## src/rtl/branch_resolver_if.sv

```systemverilog
// Branch-resolver bundle: execute-side branch slot in, redirect/flush/link and
// perf counters out. The issuing stage is the master.
interface branch_resolver_if;
   logic        bubble;
   logic [4:0]  op;
   logic [3:0]  cond;
   logic [3:0]  flags;
   logic [31:0] pc;
   logic [31:0] imm;
   logic [31:0] reg_target;
   logic        redirect;
   logic [31:0] redirect_pc;
   logic        flush;
   logic        link_we;
   logic [31:0] link_value;
   logic        busy;
   logic [31:0] branch_count;
   logic [31:0] taken_count;

   modport master (
      output bubble, op, cond, flags, pc, imm, reg_target,
      input  redirect, redirect_pc, flush, link_we, link_value, busy,
             branch_count, taken_count
   );
   modport slave (
      input  bubble, op, cond, flags, pc, imm, reg_target,
      output redirect, redirect_pc, flush, link_we, link_value, busy,
             branch_count, taken_count
   );
endinterface

```

## src/rtl/branch_resolver.sv

```systemverilog
// Resolves br/bl/blr against the O|S|Z|C flags, issues a registered redirect
// and a FLUSH_DEPTH-cycle squash, and counts resolved/taken branches.
module branch_resolver #(
   parameter int unsigned FLUSH_DEPTH = 2
) (
   input logic             clk,
   input logic             rst_n,
   branch_resolver_if.slave bus
);
   if (FLUSH_DEPTH < 1 || FLUSH_DEPTH > 15) begin : g_bad_depth
      $error("branch_resolver: FLUSH_DEPTH must be 1..15");
   end

   typedef enum logic [1:0] {IDLE, REDIR, SQUASH} state_t;

   state_t      state, state_nxt;
   logic [3:0]  cnt;
   logic        link_pend;
   logic [31:0] target_q, link_q, br_cnt, tk_cnt;
   logic        o, s, z, c;
   logic        cond_ok, is_branch, accept, taken;
   logic [31:0] rel_sum, target;

   assign {o, s, z, c} = bus.flags;

   always_comb begin
      cond_ok = 1'b0;
      case (bus.cond)
         4'd0:  cond_ok = 1'b1;
         4'd1:  cond_ok = z;
         4'd2:  cond_ok = !z;
         4'd3:  cond_ok = c;
         4'd4:  cond_ok = !c;
         4'd5:  cond_ok = s;
         4'd6:  cond_ok = !s;
         4'd7:  cond_ok = o;
         4'd8:  cond_ok = !o;
         4'd9:  cond_ok = !z && (s == o);
         4'd10: cond_ok = (s == o);
         4'd11: cond_ok = (s != o);
         4'd12: cond_ok = z || (s != o);
         4'd13: cond_ok = c && !z;
         4'd14: cond_ok = !c || z;
         default: cond_ok = 1'b0;
      endcase
   end

   // Wrong-path slots during REDIR/SQUASH are never accepted.
   assign is_branch = (bus.op == 5'd12) || (bus.op == 5'd13) || (bus.op == 5'd14);
   assign accept    = (state == IDLE) && !bus.bubble && is_branch;
   assign taken     = accept && ((bus.op != 5'd12) || cond_ok);
   assign rel_sum   = bus.pc + bus.imm;
   assign target    = (bus.op == 5'd14) ? {bus.reg_target[31:2], 2'b00}
                                        : {rel_sum[31:2], 2'b00};

   always_ff @(posedge clk or negedge rst_n) begin
      if (!rst_n) state <= IDLE;
      else        state <= state_nxt;
   end

   always_comb begin
      state_nxt = state;
      case (state)
         IDLE:    if (taken) state_nxt = REDIR;
         REDIR:   state_nxt = (FLUSH_DEPTH == 1) ? IDLE : SQUASH;
         SQUASH:  if (cnt == 4'd1) state_nxt = IDLE;
         default: state_nxt = IDLE;
      endcase
   end

   always_ff @(posedge clk or negedge rst_n) begin
      if (!rst_n) begin
         cnt       <= '0;
         link_pend <= 1'b0;
         target_q  <= '0;
         link_q    <= '0;
         br_cnt    <= '0;
         tk_cnt    <= '0;
      end else begin
         if (state == REDIR)  cnt <= 4'(FLUSH_DEPTH - 1);
         if (state == SQUASH) cnt <= cnt - 4'd1;
         if (accept) br_cnt <= br_cnt + 32'd1;
         if (taken) begin
            tk_cnt    <= tk_cnt + 32'd1;
            target_q  <= target;
            link_pend <= (bus.op != 5'd12);
            if (bus.op != 5'd12) link_q <= bus.pc + 32'd4;
         end
      end
   end

   always_comb begin
      bus.redirect = (state == REDIR);
      bus.link_we  = (state == REDIR) && link_pend;
      bus.flush    = (state != IDLE);
      bus.busy     = (state != IDLE);
   end

   assign bus.redirect_pc  = target_q;
   assign bus.link_value   = link_q;
   assign bus.branch_count = br_cnt;
   assign bus.taken_count  = tk_cnt;
endmodule
```

## src/flat_wrapper.sv

```systemverilog
// flat-port wrapper written by rule: the top's interface ports become plain ports
module branch_resolver_flat 
#(
   parameter int unsigned FLUSH_DEPTH = 2
)
  (clk, rst_n, bus_bubble, bus_op, bus_cond, bus_flags, bus_pc, bus_imm, bus_reg_target, bus_redirect, bus_redirect_pc, bus_flush, bus_link_we, bus_link_value, bus_busy, bus_branch_count, bus_taken_count);
  branch_resolver_if bus_i ();
  input logic clk;
  input logic rst_n;
  input wire logic [$bits(bus_i.bubble)-1:0] bus_bubble;
  input wire logic [$bits(bus_i.op)-1:0] bus_op;
  input wire logic [$bits(bus_i.cond)-1:0] bus_cond;
  input wire logic [$bits(bus_i.flags)-1:0] bus_flags;
  input wire logic [$bits(bus_i.pc)-1:0] bus_pc;
  input wire logic [$bits(bus_i.imm)-1:0] bus_imm;
  input wire logic [$bits(bus_i.reg_target)-1:0] bus_reg_target;
  output wire logic [$bits(bus_i.redirect)-1:0] bus_redirect;
  output wire logic [$bits(bus_i.redirect_pc)-1:0] bus_redirect_pc;
  output wire logic [$bits(bus_i.flush)-1:0] bus_flush;
  output wire logic [$bits(bus_i.link_we)-1:0] bus_link_we;
  output wire logic [$bits(bus_i.link_value)-1:0] bus_link_value;
  output wire logic [$bits(bus_i.busy)-1:0] bus_busy;
  output wire logic [$bits(bus_i.branch_count)-1:0] bus_branch_count;
  output wire logic [$bits(bus_i.taken_count)-1:0] bus_taken_count;
  assign bus_i.bubble = bus_bubble;
  assign bus_i.op = bus_op;
  assign bus_i.cond = bus_cond;
  assign bus_i.flags = bus_flags;
  assign bus_i.pc = bus_pc;
  assign bus_i.imm = bus_imm;
  assign bus_i.reg_target = bus_reg_target;
  assign bus_redirect = bus_i.redirect;
  assign bus_redirect_pc = bus_i.redirect_pc;
  assign bus_flush = bus_i.flush;
  assign bus_link_we = bus_i.link_we;
  assign bus_link_value = bus_i.link_value;
  assign bus_busy = bus_i.busy;
  assign bus_branch_count = bus_i.branch_count;
  assign bus_taken_count = bus_i.taken_count;
  branch_resolver #(.FLUSH_DEPTH(FLUSH_DEPTH)) u_core (.clk(clk), .rst_n(rst_n), .bus(bus_i));
endmodule
```

## config.mk

```make
export PLATFORM = ihp-sg13g2
export DESIGN_NAME = branch_resolver_flat
export DESIGN_NICKNAME = d
export VERILOG_FILES = /design/src/rtl/branch_resolver_if.sv /design/src/rtl/branch_resolver.sv /design/src/flat_wrapper.sv
export SDC_FILE = /design/constraint.sdc
export NUM_CORES = 1
export LEC_CHECK = 0
export ABC_CLOCK_PERIOD_IN_PS = 3500
export BUFFER_PORTS_ARGS = -buffer_cell sg13g2_buf_4
export CAP_MARGIN = 20
export CELL_PAD_IN_SITES_DETAIL_PLACEMENT = 0
export CELL_PAD_IN_SITES_GLOBAL_PLACEMENT = 1
export CORE_ASPECT_RATIO = 0.7
export CORE_MARGIN = 24
export CORE_UTILIZATION = 37
export CTS_CLUSTER_SIZE = 4
export DETAILED_ROUTE_END_ITERATION = 8
export GPL_ROUTABILITY_DRIVEN = 0
export PLACE_DENSITY_LB_ADDON = 0.05
export SLEW_MARGIN = 25
export SYNTH_ARGS = -nofsm -noshare
export SYNTH_HDL_FRONTEND = slang
export SYNTH_SLANG_ARGS = --single-unit
```

## constraint.sdc

```tcl
create_clock -name clk -period 3.5 [get_ports clk]
set_input_delay 0.175 -clock clk [delete_from_list [all_inputs] [get_ports clk]]
set_output_delay 0.175 -clock clk [all_outputs]
set_load 0.02 [all_outputs]
```

==> flow_summary.yaml <==
clock_network:
  clk_pin_slew_ps: 30
  clk_latency_ps: 370
  clockBufferDepth: 3
  htreeDepth: 5
  clock-sinks: 133
  root_buffer: "buf_8"
  numCtsBuffers: 49
  cts_tree: "done"
  cts_resized: 0
routing:
  dr.pass1.iters: 4
  post_drt_wl_per_cell_um: 29.9
  via_per_inst: 5.63
  drt_iter0_markers: 280
  wl_um: 36300
  drc: 0
  drtAntennaViolNets: 0
  vias: 6845
placement:
  port_buffers: 239
  dp_hpwl_um: 29600
  dp_slack_ps: 646
  place_area_um2: 17800
timing:
  timing.final.crit_period_ps: 2790
  hold_violations: 0
  maxSlewHeadroom_pct: 78.4
  worst_slack_ps: 714
  whs_ps: 20.7
  rsz0062_at_grt: "no"
  period_share_pct: 79.6
  fin_setup_tns_ps: 0
  final.setup_skew_ps: 17.7
  tightest_slew_ps: 542
  fmax_mhz: 359
  setup_violations: 0
  drv_fanout: 1
  slew_violations: 0
critical_path:
  path_cells: "dlygate4sd3_1, buf_4, and4_1, and3_1, and4_1, and3_1, and4_1, and4_1, nand4_1, nor3_1, and2_1, nand4_1, xor2_1, a21oi_1"
  critPathMostFrequentCell: "and4_1"
  critPathCaptureType: "register"
  critPathSlowestCell: "dlygate4sd3_1"
  cp.arrival_ps: 3020
  path_buf_inv: 2
  crit_type: "input port to register"
  critPathTopFamily: "simple AND/OR/NAND/NOR gates"
  crit_path_max_fanout: 7
  cp-start-kind: "input port"
  cp.required_ps: 3740
  critPathMaxStageDelay_ps: 350
logic_synthesis:
  yosys_register_bits: 133
  syn_avg_cell_area_um2: 15.7
  ys_warn_count: 1
  synth-main-ff-cell: "dfrbpq_1"
  yosysUniqueCellTypes: 33
  synth_area_um2: 14500
  syn_inst: 923
  ys_seq_area_share_pct: 45.1
min_path:
  hold_class: "input port to register"
final_layout:
  n_antenna_cell: 0
  fill_cells: 2180
  final_common_cell: "buf_4"
  nets: 1324
  layout_common_cells: "239 x buf_4, 133 x dfrbpq_1, 102 x xnor2_1, 99 x nor2_1, 94 x a21oi_1"
  area_delta_synth_final_pct: 35.4
  fin_area_um2: 19600
  layout-drive-gt1-share_pct: 24.1
die:
  rows: 43
  num_tap_cells: 0
  io-pin-count: 244
  die_h_um: 213
  die_area_um2: 60600
  start_util_pct: 37.7
  chipWidth_um: 284
  coreArea_um2: 38400
pwr:
  p_leak_nw: 1330
  peakVddDrop_uv: 4830
  powerDensity_nw_per_um2: 309
grt:
  grt.overflow.total: 0
  grt_max_degree: 17
  antenna_found_initial: 0
  grt_pass1_vias: 7376
  grt_pass1_wl_um: 54000
  track_usage_pct: 7.88
run_status:
  outcome: "finished, violations left"
  violations: "fanout limit"
flow_run:
  cap_violations: 0
## state kept, by name, summed over array words and instances, names as in the netlist
name                     count
u_core.bus.taken_count      32
u_core.cnt                   4
u_core.state                 2
u_core.bus.link_value       32
u_core.bus.branch_count     32
u_core.bus.redirect_pc      30
u_core.link_pend             1
## Yosys cell counts (10+ instances only)
| cell type | instances | area [um^2] |
|---|---|---|
| and2_1 | 18 | 163 |
| nand2_1 | 69 | 501 |
| nand4_1 | 18 | 196 |
| nor2_1 | 99 | 719 |
| nand3_1 | 37 | 336 |
| inv_1 | 38 | 207 |
| a221oi_1 | 10 | 145 |
| a21o_1 | 10 | 127 |
| buf_1 | 64 | 464 |
| xor2_1 | 51 | 740 |
| dfrbpq_1 | 133 | 6520 |
| or2_1 | 13 | 118 |
| o21ai_1 | 53 | 481 |
| a21oi_1 | 94 | 853 |
| and4_1 | 12 | 174 |
| nor3_1 | 21 | 191 |
| xnor2_1 | 102 | 1480 |
| and3_1 | 11 | 140 |
| mux2_1 | 17 | 308 |
## worst register-to-register path, stage by stage, from the launching register on
cell,delay (ps)
dfrbpq_1,230
or3_1,220
nor4_2,270
nand4_1,310
nor4_2,220
nand4_1,290
nor3_2,200
and4_1,220
and2_2,120
and2_2,120
and3_1,180
nand4_1,150
xnor2_1,110
## per-stage QoR
| stage | std cells | util [%] | power, W |
|---|---|---|---|
| after floorplan | 924 | - | 0.00339 |
| after global placement | 1143 | 46.2 | 0.00413 |
| after detailed placement | 1143 | 46.2 | 0.00413 |
| after CTS | 1204 | 50.5 | 0.00611 |
| after global routing | 1215 | 51.0 | 0.00633 |
| final | 1215 | 51.0 | 0.00605 |
## routing by layer
| layer | wire length, um | vias up | global-route usage [%] |
|---|---|---|---|
| Metal1 | - | 3776 | - |
| Metal2 | 19100 | 3049 | 18.2 |
| Metal3 | 17100 | 20 | 13.7 |
| Metal4 | 128 | 0 | 0 |
| Metal5 | 0 | - | 0 |
## layout make-up
cell class	count	area, um^2	share of cell area [%]
Sequential cell	133	6520	33.3
Inverter	38	207	1.06
Clock inverter	5	27.2	0.139
Clock buffer	49	1500	7.68
Tie cell	2	14.5	0.0741
Timing Repair Buffer	309	4140	21.1
Multi-Input combinational cell	679	7170	36.6
## logic make-up (layout without fill, tap and decap cells)
| group | Yosys count | after routing | share of synthesized area [%] |
|---|---|---|---|
| other | 1 | 2 | 0.0502 |
| xor gates and xnor gates | 153 | 153 | 15.4 |
| and+or+nand+nor | 333 | 333 | 20.3 |
| DFF | 133 | 133 | 45.1 |
| AOI/OAI and AO/OA | 176 | 176 | 11.8 |
| buffers and inverters | 110 | 401 | 5.28 |
| muxes | 17 | 17 | 2.13 |
## worst paths after layout
kind	endpoint	slack [ps]	depth (start not counted)	start
min	u_core.bus.redirect_pc[12]	20	3	bus_reg_target[12]
max in group asynchronous	u_core.bus.taken_count[8]	2150	6	rst_n
max reg2reg	u_core.bus.branch_count[31]	740	12	u_core.state[0]
min reg2reg	u_core.bus.taken_count[31]	280	1	u_core.bus.taken_count[31]
min in group asynchronous	u_core.bus.redirect_pc[16]	410	2	rst_n
max	u_core.bus.link_value[31]	710	14	bus_pc[3]
## what timing repair did
action / in CTS / in global routing
hold endpoints to repair: 7 / 11
setup buffers: 0 / 0
hold buffers: 7 / 11
## report_power, final
| part | internal, W | switching (W) |
|---|---|---|
| Combinational | 0.000667 | 0.000679 |
| Clock | 0.00136 | 0.000588 |
| Sequential | 0.00260 | 0.000164 |
| Total | 0.00462 | 0.00143 |
Power figures use the tool's default switching activity.
